--- config.mk ---
export PLATFORM = ihp-sg13g2
export DESIGN_NAME = spi_aes_host
export DESIGN_NICKNAME = d
export VERILOG_FILES = /design/src/rtl/spi_aes_host.sv
export SDC_FILE = /design/constraint.sdc
export NUM_CORES = 1
export LEC_CHECK = 0
export ABC_AREA = 1
export BUFFER_PORTS_ARGS = -buffer_cell sg13g2_buf_2
export CAP_MARGIN = 10
export CORE_ASPECT_RATIO = 2
export CORE_MARGIN = 24
export CORE_UTILIZATION = 41
export CTS_BUF_LIST = sg13g2_buf_8
export CTS_CLUSTER_DIAMETER = 30
export DETAILED_ROUTE_END_ITERATION = 7
export GPL_ROUTABILITY_DRIVEN = 0
export PLACE_DENSITY = 0.59
export REMOVE_ABC_BUFFERS = 1
export SYNTH_ARGS = -nofsm -noshare
export SYNTH_HDL_FRONTEND = slang
export SYNTH_SLANG_ARGS = --single-unit
--- constraint.sdc ---
create_clock -name clk -period 1.16 [get_ports clk]
set_input_delay 0 -clock clk [delete_from_list [all_inputs] [get_ports clk]]
set_output_delay 0 -clock clk [all_outputs]
set_load 0.1 [all_outputs]
--- src/rtl/spi_aes_host.sv ---
// rtl/spi_aes_host.sv - host serializer/deserializer for bit-serial AES encrypt/decrypt slaves
//
// Purpose: accepts a 128-bit block, a key and a mode bit over start/busy/done,
// shifts the block then the key LSB-first onto the shared serial line, idles for
// the slave's fixed latency, then captures the 128-bit result LSB-first from the
// selected slave's serial output.
//
// Ports:
//   clk                  system clock, rising edge
//   reset                asynchronous active-low reset
//   start                request pulse, accepted only in IDLE
//   mode                 0 = encrypt slave, 1 = decrypt slave (latched on start)
//   data_in[127:0]       input block
//   key_in[KEY_BITS-1:0] key
//   busy                 high from accepted start until done
//   done                 one-cycle result-valid pulse
//   result[127:0]        captured block, held until overwritten by the next capture
//   in                   serial line to both slaves
//   out_enc / out_dec    serial outputs of the slaves
//   enable_enc/_dec      slave enables
//   chip_enc/_dec        active-low slave selects
//
// Optional feature (macro SPI_AES_HOST_CHECK_EN):
//   expected[127:0]      reference block latched on start
//   mismatch             result != expected, valid from the done cycle, held until next start
//
// LATENCY must be at least 1.

module spi_aes_host #(
  parameter int KEY_BITS = 128,
  parameter int LATENCY  = 20,
  parameter int CNT_W    = 8
) (
  input  logic                clk,
  input  logic                reset,
  input  logic                start,
  input  logic                mode,
  input  logic [127:0]        data_in,
  input  logic [KEY_BITS-1:0] key_in,
`ifdef SPI_AES_HOST_CHECK_EN
  input  logic [127:0]        expected,
  output logic                mismatch,
`endif
  output logic                busy,
  output logic                done,
  output logic [127:0]        result,
  output logic                in,
  input  logic                out_enc,
  input  logic                out_dec,
  output logic                enable_enc,
  output logic                enable_dec,
  output logic                chip_enc,
  output logic                chip_dec
);

  typedef enum logic [2:0] {
    IDLE,
    SEND_DATA,
    SEND_KEY,
    WAIT_LAT,
    RECV,
    DONE_ST
  } state_t;

  localparam logic [CNT_W-1:0] BLK_LAST = CNT_W'(127);
  localparam logic [CNT_W-1:0] KEY_LAST = CNT_W'(KEY_BITS - 1);
  localparam logic [CNT_W-1:0] LAT_LAST = CNT_W'(LATENCY - 1);

  state_t              state, state_n;
  logic [CNT_W-1:0]    cnt, cnt_n;
  logic [127:0]        data_sr;
  logic [KEY_BITS-1:0] key_sr;
  logic                mode_q;
  logic [127:0]        result_q;
  logic                accept;
  logic                active;
  logic                serial_out;

  assign accept     = (state == IDLE) && start;
  assign serial_out = mode_q ? out_dec : out_enc;
  assign result     = result_q;

  // State and counter register.
  always_ff @(posedge clk or negedge reset) begin
    if (!reset) begin
      state <= IDLE;
      cnt   <= '0;
    end else begin
      state <= state_n;
      cnt   <= cnt_n;
    end
  end

  // Next state; the counter restarts from 0 on every state entry.
  always_comb begin
    state_n = state;
    cnt_n   = cnt + 1'b1;
    case (state)
      IDLE: begin
        cnt_n = '0;
        if (start) state_n = SEND_DATA;
      end
      SEND_DATA: begin
        if (cnt == BLK_LAST) begin
          state_n = SEND_KEY;
          cnt_n   = '0;
        end
      end
      SEND_KEY: begin
        if (cnt == KEY_LAST) begin
          state_n = WAIT_LAT;
          cnt_n   = '0;
        end
      end
      WAIT_LAT: begin
        if (cnt == LAT_LAST) begin
          state_n = RECV;
          cnt_n   = '0;
        end
      end
      RECV: begin
        if (cnt == BLK_LAST) begin
          state_n = DONE_ST;
          cnt_n   = '0;
        end
      end
      DONE_ST: begin
        state_n = IDLE;
        cnt_n   = '0;
      end
      default: begin
        state_n = IDLE;
        cnt_n   = '0;
      end
    endcase
  end

  // Outputs decoded from the registered state; the slave select covers the
  // whole transfer from the first data bit to the last capture edge.
  always_comb begin
    busy       = 1'b0;
    done       = 1'b0;
    in         = 1'b0;
    active     = 1'b0;
    enable_enc = 1'b0;
    enable_dec = 1'b0;
    chip_enc   = 1'b1;
    chip_dec   = 1'b1;
    case (state)
      SEND_DATA: begin
        busy   = 1'b1;
        active = 1'b1;
        in     = data_sr[0];
      end
      SEND_KEY: begin
        busy   = 1'b1;
        active = 1'b1;
        in     = key_sr[0];
      end
      WAIT_LAT, RECV: begin
        busy   = 1'b1;
        active = 1'b1;
      end
      DONE_ST: done = 1'b1;
      default: ;
    endcase
    if (active) begin
      if (mode_q) begin
        enable_dec = 1'b1;
        chip_dec   = 1'b0;
      end else begin
        enable_enc = 1'b1;
        chip_enc   = 1'b0;
      end
    end
  end

  // Operand latches and shift registers.
  always_ff @(posedge clk or negedge reset) begin
    if (!reset) begin
      data_sr <= '0;
      key_sr  <= '0;
      mode_q  <= 1'b0;
    end else if (accept) begin
      data_sr <= data_in;
      key_sr  <= key_in;
      mode_q  <= mode;
    end else if (state == SEND_DATA) begin
      data_sr <= {1'b0, data_sr[127:1]};
    end else if (state == SEND_KEY) begin
      key_sr <= {1'b0, key_sr[KEY_BITS-1:1]};
    end
  end

  // Result capture: bit j lands on the j-th rising edge spent in RECV.
  always_ff @(posedge clk or negedge reset) begin
    if (!reset) begin
      result_q <= '0;
    end else if (state == RECV) begin
      result_q[cnt[6:0]] <= serial_out;
    end
  end

`ifdef SPI_AES_HOST_CHECK_EN
  logic [127:0] expected_q;
  logic         mismatch_q;
  logic         mismatch_now;

  assign mismatch_now = (result_q != expected_q);
  assign mismatch     = (state == DONE_ST) ? mismatch_now : mismatch_q;

  always_ff @(posedge clk or negedge reset) begin
    if (!reset) begin
      expected_q <= '0;
      mismatch_q <= 1'b0;
    end else if (accept) begin
      expected_q <= expected;
      mismatch_q <= 1'b0;
    end else if (state == DONE_ST) begin
      mismatch_q <= mismatch_now;
    end
  end
`endif

endmodule

==> results.py, run 1 <==
metrics = {
    "clock_tree": {
        "clkSinkCount": 396,
        "cts_root_buf": "buf_8",
        "cts_buffers": 98,
        "clkTransAtPathRegs_ps": 30,
        "clk_latency_ps": 370,
        "cts_tree": "done",
        "cts_max_level": 4,
        "clockBufferDepth": 3,
    },
    "final_layout": {
        "mostFrequentLayoutCells": "466 x buf_2, 392 x dfrbpq_1, 321 x nand2_1",
        "fillers": 3692,
        "layout_commonest_cell": "buf_2",
        "fin_nets": 3473,
        "syn2layout_area_growth_pct": 59.1,
        "final_util_pct": 66.0,
        "layout-drive-gt1-share_pct": 35.1,
        "diodes": 0,
    },
    "setup_path": {
        "worstSetupStartpointType": "register",
        "critPathMaxFanout": 7,
        "worstSetupEndpointType": "register",
        "criticalPathCategory": "reg2reg",
        "r2r_slack_ps": -260,
        "cp.required_ps": 1380,
        "critPathArrivalTime_ps": 1640,
    },
    "floorplanning": {
        "start_util_pct": 41.5,
        "taps": 0,
        "dieHeight_um": 457,
        "row_count": 107,
        "core_area_um2": 82500,
        "die_area_um2": 115000,
        "die_width_um": 252,
        "ios": 397,
    },
    "flow_run": {
        "maxCapViolCount": 0,
    },
    "sta": {
        "setup_ws_ps": -258,
        "fin_tns_setup_ps": -46440,
        "slew-limit-headroom_pct": 89.5,
        "fanout_violations": 1,
        "max_freq_mhz": 705,
        "rsz0062_at_grt": "true",
        "min_period_ps": 1420,
        "fin_crit_sh_pct": 122,
        "setup_viol": 344,
        "worst_pin_slew_ps": 264,
        "hold_viol": 0,
        "slew_viol_final": 0,
        "timing.clock.skew_ps": 20.5,
    },
    "grt": {
        "overflow": 0,
        "grt_usage_pct": 10.9,
        "grt_max_degree": 17,
        "grt_pass1_vias": 19462,
        "grt_pass1_wl_um": 146000,
        "antenna_found_initial": 0,
    },
    "route": {
        "first_pass_iters": 5,
        "avgRoutedWirePerCell_um": 30.9,
        "drt_iter0_drc": 1250,
        "vias_per_cell": 5.95,
        "finalWirelength_um": 101000,
        "vias": 19507,
        "route.antenna.remaining_nets": 0,
        "drc": 0,
    },
    "power_and_ir_drop": {
        "vdd_drop_max_mv": 27.6,
        "p_per_area_nw_per_um2": 1120,
        "cellLeakagePower_uw": 2.38,
    },
    "yosys": {
        "ys_seq_elements": 396,
        "syn_avg_cell_area_um2": 16.3,
        "ys_warn_count": 1,
        "synth.cell_area_um2": 34200,
        "ys_seq_area_share_pct": 56.7,
        "synth_cell_types": 20,
        "syn_inst": 2094,
    },
    "status": {
        "status": "finished with violations",
        "violations": "max-fanout violations, negative setup slack",
    },
    "worst_hold_path": {
        "hold_class": "in2reg",
    },
    "placed_design": {
        "io_buffers": 396,
        "hpwlAfterDp_um": 71900,
    },
}
[through the flow]
| step | instances | setup WS (ps) | cell area [µm²] | hold slack (ps) | total power, µW |
|---|---|---|---|---|---|
| finish | 3278 | -258 | 54400 | 93.9 | 60800 |
| global route | 3278 | -323 | 54400 | 40.1 | 63100 |
| CTS | 3233 | -203 | 51500 | 19.0 | 56800 |
| detailed placement | 2762 | -242 | 41800 | 177 | 41100 |
| global placement | 2757 | -104 | 41800 | 176 | 40500 |
| floorplan | 1939 | -3890 | 32600 | 97.0 | 32600 |
[cells in the mapped netlist, drive strengths merged]
library cell,count,area share [%]
dfrbpq,396,57
nand2,346,7.5
inv,299,4.8
a21oi,287,7.6
a22oi,255,8.1
buf,155,4.9
o21ai,103,2.7
nor2,101,2.4
nor3,72,3.1
nand2b,65,1.7
nand3,10,0.27
nor2b,3,0.080
nand3b,2,0.074
[routing by layer]
layer | up-vias | track usage (%) | routed length (µm)
Metal5 | - | 0 | 46
Metal4 | 4 | 0.521 | 5060
Metal3 | 680 | 16.0 | 42000
Metal2 | 9187 | 28.4 | 54100
Metal1 | 9636 | - | -
[sequential cells by signal (all words and copies together), names as in the netlist]
signal   cells
data_sr    128
cnt          8
state        3
key_sr     128
mode_q       1
result     128
[where the power goes]
part	switching [µW]	internal, µW	total (µW)
clock network	4560	8180	12700
logic	9670	11700	21400
registers	1940	24600	26600
total	16200	44600	60800
[cells by family (layout without fill, tap and decap cells)]
group                  after synthesis  after routing  synth area share, %
AOI/OAI and AO/OA                  645            645                 18.4
DFF                                396            396                 56.7
and+or+nand+nor                    599            599                 15.2
buffers and inverters              454           1638                 9.68
[layout make-up]
cell class              instances  area, µm²  share of cell area, %
flip-flops and latches        396      19400                   35.6
repair buffers               1172      17800                   32.6
multi-input cells            1244      12300                   22.5
clock buffers                 127       3000                   5.50
inverters                     299       1690                   3.11
clock inverters                40        299                  0.550
[critical path: stages, from the launching register on]
cell and delay, ps:
dfrbpq_2 210, nor2_2 100, buf_1 100, nand3_1 170, inv_4 120, buf_8 100
buf_8 60, buf_8 60, buf_16 70, buf_16 70, buf_16 70, a21oi_2 30
a22oi_1 110
[repair_timing]
item / in CTS / in global routing
pin swaps: 36 / 116
hold endpoints to repair: 259 / 0
gates resized for setup: 215 / 276
setup buffers: 57 / 78
gates cloned: 0 / 0
hold buffers: 258 / 0
endpoints found under the setup margin: 209 / 357
[final timing paths]
kind / from / to / depth (start not counted)
setup / recovery: state[0]$_DFFE_PN0P_ / key_sr[43]$_DFFE_PN0P_ / 12
hold reg to reg: result[83]$_DFFE_PN0P_ / result[83]$_DFFE_PN0P_ / 2
hold / removal: start / state[1]$_DFFE_PN0P_ / 5
setup reg to reg: state[0]$_DFFE_PN0P_ / key_sr[43]$_DFFE_PN0P_ / 12
max in group asynchronous: reset / data_sr[31]$_DFFE_PN0P_ / 6
min in group asynchronous: reset / key_sr[66]$_DFFE_PN0P_ / 2
(Power assumes the default switching activity.)
==> run 2, diff against run 1 <==
GPL_ROUTABILITY_DRIVEN = default   (was 0)
GPL_TIMING_DRIVEN = 0   (was default)
MAX_ROUTING_LAYER = Metal4   (was default)
==> run 2 against run 1 <==
Setup slack worse by 120 ps. Register-to-register slack got worse by 120 ps. Count of clock-buffer cells in the layout decreased by 2. Highest routed layer is now Metal4. Clock power is essentially flat. The run still ends with max-fanout violations, negative setup slack unresolved. Die area did not move. Sequential cell count unchanged. Sequential share of layout area grew 3.2 points. Cell count shrank 4.0%. Clock skew fell by 2.2 ps. Fmax down 7.9%.
==> results.py, run 2 (synthesis gave the netlist of run 1 again) <==
metrics = {
    "status": {
        "status": "finished with violations",
        "violations": "max-fanout violations, negative setup slack",
    },
    "clock_tree": {
        "clockBufferDepth": 3,
        "cts_max_level": 4,
        "clkTransAtPathRegs_ps": 30,
        "cts_root_buf": "buf_8",
        "clkSinkCount": 396,
        "clk_latency_ps": 360,
        "cts_buffers": 100,
        "cts_tree": "done",
    },
    "placed_design": {
        "io_buffers": 396,
        "gp_congestion": 0.703,
        "hpwlAfterDp_um": 70100,
        "post_dp_cell_area_um2": 38400,
    },
    "route": {
        "vias_per_cell": 5.93,
        "metal2Wirelength_um": 50500,
        "vias": 18654,
        "wl_metal3_um": 42400,
        "avgRoutedWirePerCell_um": 30.5,
        "finalWirelength_um": 95900,
        "first_pass_iters": 5,
        "wl_metal4_um": 3060,
        "drc": 0,
        "drt_iter0_drc": 1128,
        "route.antenna.remaining_nets": 0,
    },
    "floorplanning": {
        "row_count": 107,
        "core_area_um2": 82500,
        "die_width_um": 252,
        "die_area_um2": 115000,
        "start_util_pct": 41.5,
        "dieHeight_um": 457,
        "taps": 0,
        "ios": 397,
    },
    "setup_path": {
        "rr_startpoint": "state[2]$_DFFE_PN0P_",
        "criticalPathCategory": "reg2reg",
        "worstSetupEndpointType": "register",
        "r2r-end": "state[1]$_DFFE_PN0P_",
        "worstSetupStartpointType": "register",
        "r2r_cells": 16,
        "cp.required_ps": 1390,
        "critPathMaxFanout": 8,
        "critPathArrivalTime_ps": 1770,
        "r2r_slack_ps": -380,
    },
    "power_and_ir_drop": {
        "p_comb_share_pct": 29.9,
        "p_sw_share_pct": 26.7,
        "p_per_area_nw_per_um2": 1120,
        "cellLeakagePower_uw": 2.52,
        "clkPwrFrac_pct": 23.0,
        "vdd_drop_max_mv": 22.0,
        "p_int_uw": 40900,
        "seqPwrFrac_pct": 47.1,
        "p_sw_uw": 14900,
    },
    "grt": {
        "grt_max_degree": 17,
        "grt_pass1_wl_um": 143000,
        "antenna_found_initial": 0,
        "overflow": 0,
        "grt_pass1_vias": 19429,
        "grt_usage_pct": 14.7,
    },
    "sta": {
        "hold_viol": 0,
        "slew-limit-headroom_pct": 85.4,
        "fin_crit_sh_pct": 133,
        "rsz0062_at_grt": "true",
        "worst_pin_slew_ps": 367,
        "holdWs_ps": 47.8,
        "setup_ws_ps": -380,
        "fanout_violations": 1,
        "setup_viol": 414,
        "timing.clock.skew_ps": 18.4,
        "fin_tns_setup_ps": -56700,
        "slew_viol_final": 0,
        "max_freq_mhz": 649,
        "min_period_ps": 1540,
    },
    "final_layout": {
        "fin_area_um2": 49900,
        "fillers": 4087,
        "mostFrequentLayoutCells": "434 x buf_2, 391 x dfrbpq_1, 315 x nand2_1",
        "layout-drive-gt1-share_pct": 29.5,
        "layout_commonest_cell": "buf_2",
        "final_util_pct": 60.5,
        "syn2layout_area_growth_pct": 45.9,
        "fin_nets": 3339,
        "diodes": 0,
    },
    "worst_hold_path": {
        "min_to": "key_sr[123]$_DFFE_PN0P_",
        "hold_class": "in2reg",
        "min_path_cells": 6,
        "min_from": "start",
    },
    "flow_run": {
        "maxCapViolCount": 0,
    },
}
## run 2: cell count changes in the layout (fill, tap and decap cells not counted), sizes merged
cell / previous run / this run
dlygate4sd3: 258 / 257
buf: 1041 / 904
inv: 339 / 347
## run 2: worst max path at each step
stage                          from                endpoint  slack [ps]  cells past startpoint
2_1_floorplan  state[2]$_DFFE_PN0P_                      in       -3890                      5
3_3_place_gp   state[1]$_DFFE_PN0P_   key_sr[0]$_DFFE_PN0P_       -7650                      6
3_5_place_dp   state[1]$_DFFE_PN0P_  key_sr[80]$_DFFE_PN0P_        -980                     11
4_1_cts        state[1]$_DFFE_PN0P_                      in        -330                     11
5_1_grt        state[1]$_DFFE_PN0P_    state[1]$_DFFE_PN0P_        -460                     15
6_report       state[2]$_DFFE_PN0P_    state[1]$_DFFE_PN0P_        -380                     16
## run 2: area by class of cell
class	instances	area (µm²)	share of cell area [%]
flip-flops and latches	396	19400	38.9
repair buffers	1036	13800	27.6
multi-input cells	1244	11700	23.5
clock buffers	125	2950	5.91
inverters	299	1700	3.41
clock inverters	48	372	0.745
## run 2: through the flow
step	cells	setup WS, ps	power (µW)
after floorplan	1939	-3890	32600
after global placement	2335	-7650	33900
after detailed placement	2651	-975	37600
after CTS	3115	-333	53000
after global routing	3148	-463	58200
final	3148	-380	55800
## run 2: power by group through the flow
stage	clock (µW)	combinational (µW)	sequential (µW)
floorplan	0	6780	25900
global placement	0	7910	26000
detailed placement	0	11300	26300
CTS	12900	13900	26200
global route	13500	18100	26600
finish	12800	16700	26300
## run 2: repair_timing
action	CTS	global route
hold buffers	257	0
hold endpoints to repair	257	0
setup buffers	36	34
endpoints found under the setup margin	417	426
pin swaps	13	40
resized for setup	268	297
## run 2: metal layers
| metal | global-route usage [%] | share of wire [%] | vias to the layer above |
|---|---|---|---|
| Metal2 | 26.7 | 53 | 8881 |
| Metal5 | - | 0 | - |
| Metal3 | 16.5 | 44 | 411 |
| Metal1 | - | - | 9362 |
| Metal4 | 0.257 | 3.2 | 0 |
## run 2: critical path: stages, from the launching register on
cell	delay [ps]
dfrbpq_2	200
buf_2	90
nor2_2	80
nand2_2	80
buf_8	90
buf_8	80
nand3_1	60
buf_1	90
buf_1	80
buf_1	70
buf_1	70
buf_1	60
buf_1	90
nand2_2	100
nand2_2	70
nand2_1	60
nand2_1	40
==> run 3, diff against run 2 <==
SETUP_SLACK_MARGIN = 0.15   (was default)
==> run 3 against run 2 <==
The run still ends with max-fanout violations, negative setup slack unresolved. Register-to-register slack about the same. Global-route usage increased by 0.40 points. Cell count increased by 1.4%. Utilization increased by 3.2 points. Fmax increased by 0.14%. Clock skew decreased by 3.5 ps. Total power increased by 6.4%. Design area increased by 5.3%. Critical path type unchanged. Largest cell class unchanged.
==> results.py, run 3 (synthesis gave the netlist of run 1 again) <==
metrics = {
    "power_and_ir_drop": {
        "total_power_uw": 59400,
        "p_int_uw": 43500,
        "p_per_area_nw_per_um2": 1130,
        "p_sw_uw": 15900,
        "clkPwrFrac_pct": 21.6,
        "cellLeakagePower_uw": 2.44,
        "p_comb_share_pct": 33.8,
        "p_sw_share_pct": 26.7,
        "vdd_drop_max_mv": 22.4,
        "seqPwrFrac_pct": 44.6,
    },
    "sta": {
        "fin_crit_sh_pct": 133,
        "slew-limit-headroom_pct": 86.6,
        "rsz0062_at_grt": "true",
        "worst_pin_slew_ps": 336,
        "max_freq_mhz": 650,
        "slew_viol_final": 0,
        "setup_ws_ps": -378,
        "fin_tns_setup_ps": -67240,
        "setup_viol": 408,
        "hold_viol": 0,
        "fanout_violations": 1,
        "timing.clock.skew_ps": 14.8,
        "holdWs_ps": 38.8,
        "min_period_ps": 1540,
    },
    "placed_design": {
        "io_buffers": 396,
        "gp_congestion": 0.703,
        "detailedPlace.worstSlack_ps": -975,
        "hpwlAfterDp_um": 70100,
        "post_dp_cell_area_um2": 38400,
    },
    "final_layout": {
        "fin_nets": 3384,
        "layout-drive-gt1-share_pct": 33.8,
        "mostFrequentLayoutCells": "439 x buf_2, 390 x dfrbpq_1, 295 x inv_1",
        "fillers": 3883,
        "diodes": 0,
        "layout_commonest_cell": "buf_2",
        "fin_area_um2": 52600,
        "syn2layout_area_growth_pct": 53.6,
    },
    "route": {
        "vias": 19049,
        "drt_iter0_drc": 1181,
        "finalWirelength_um": 98100,
        "first_pass_iters": 5,
        "vias_per_cell": 5.97,
        "route.antenna.remaining_nets": 0,
        "drc": 0,
        "avgRoutedWirePerCell_um": 30.7,
    },
    "grt": {
        "grt_max_degree": 17,
        "grt_pass1_vias": 19841,
        "grt_pass1_wl_um": 147000,
        "overflow": 0,
        "antenna_found_initial": 1,
        "grt_usage_pct": 15.0,
    },
    "setup_path": {
        "rr_startpoint": "state[2]$_DFFE_PN0P_",
        "cp.required_ps": 1390,
        "critPathMaxFanout": 5,
        "startpoint": "state[2]$_DFFE_PN0P_",
        "worstSetupEndpointType": "register",
        "criticalPathCategory": "reg2reg",
        "critPathArrivalTime_ps": 1770,
        "worstSetupStartpointType": "register",
    },
    "worst_hold_path": {
        "hold_class": "in2reg",
        "min_from": "start",
    },
    "clock_tree": {
        "clk_latency_ps": 360,
        "cts_tree": "done",
        "cts_buffers": 100,
        "clkTransAtPathRegs_ps": 30,
        "cts_root_buf": "buf_8",
        "cts_max_level": 4,
        "clkSinkCount": 396,
        "clockBufferDepth": 3,
    },
    "status": {
        "violations": "max-fanout violations, negative setup slack",
        "status": "finished with violations",
    },
    "floorplanning": {
        "taps": 0,
        "die_width_um": 252,
        "start_util_pct": 41.5,
        "core_area_um2": 82500,
        "die_area_um2": 115000,
        "ios": 397,
        "dieHeight_um": 457,
        "row_count": 107,
    },
    "flow_run": {
        "maxCapViolCount": 0,
    },
}
[run 3: repair_timing]
| action | in CTS | in global routing |
|---|---|---|
| hold buffers | 257 | 0 |
| setup buffers | 78 | 34 |
| pin swaps | 143 | 63 |
| setup endpoints to repair | 426 | 434 |
| resized for setup | 671 | 149 |
| hold endpoints to repair | 257 | 0 |
[run 3: worst paths after layout]
check / slack (ps) / end / cells after the start
min: 40 / mode_q$_DFFE_PN0P_ / 4
max: -380 / state[2]$_DFFE_PN0P_ / 16
max reg2reg: -380 / state[2]$_DFFE_PN0P_ / 16
min reg2reg: 290 / key_sr[77]$_DFFE_PN0P_ / 2
max in group asynchronous: -100 / result[25]$_DFFE_PN0P_ / 6
min in group asynchronous: 300 / result[86]$_DFFE_PN0P_ / 3
[run 3: stage by stage]
| step | instances | utilization, % |
|---|---|---|
| floorplan | 1939 | - |
| global placement | 2335 | 43.8 |
| detailed placement | 2651 | 46.6 |
| CTS | 3159 | 61.9 |
| global route | 3193 | 63.7 |
| finish | 3193 | 63.7 |
[run 3: area by class of cell]
cell class / count / area (µm²) / share of cell area, %
Multi-Input combinational cell: 1244 / 12100 / 23.0
Inverter: 299 / 1710 / 3.25
Clock inverter: 48 / 372 / 0.708
Sequential cell: 396 / 19400 / 36.9
Timing Repair Buffer: 1081 / 16000 / 30.5
Clock buffer: 125 / 2950 / 5.61
[run 3: worst max-delay path: stages (launching register included)]
cell	delay (ps)
dfrbpq_2	210
inv_4	30
nand3_1	60
buf_8	100
buf_4	110
buf_8	80
nand3_1	110
buf_1	100
buf_1	80
buf_1	70
buf_1	60
buf_1	60
buf_2	80
nand2_2	70
nand2_2	100
nand2_1	60
nand2_1	50
[run 3: per-layer routing]
metal / wire length, µm / part of all wire, % / GRT usage [%] / up-vias
Metal1: - / - / - / 9461
Metal2: 52100 / 53 / 27.7 / 9093
Metal3: 42700 / 44 / 16.8 / 495
Metal4: 3250 / 3.3 / 0.220 / 0
Metal5: 0 / 0 / - / -
[run 3: power by group through the flow]
stage	Sequential, µW	Clock [µW]	Combinational [µW]
2_1_floorplan	25900	0	6780
3_3_place_gp	26000	0	7910
3_5_place_dp	26300	0	11300
4_1_cts	26400	12900	18300
5_1_grt	26800	13500	21500
6_report	26500	12900	20100
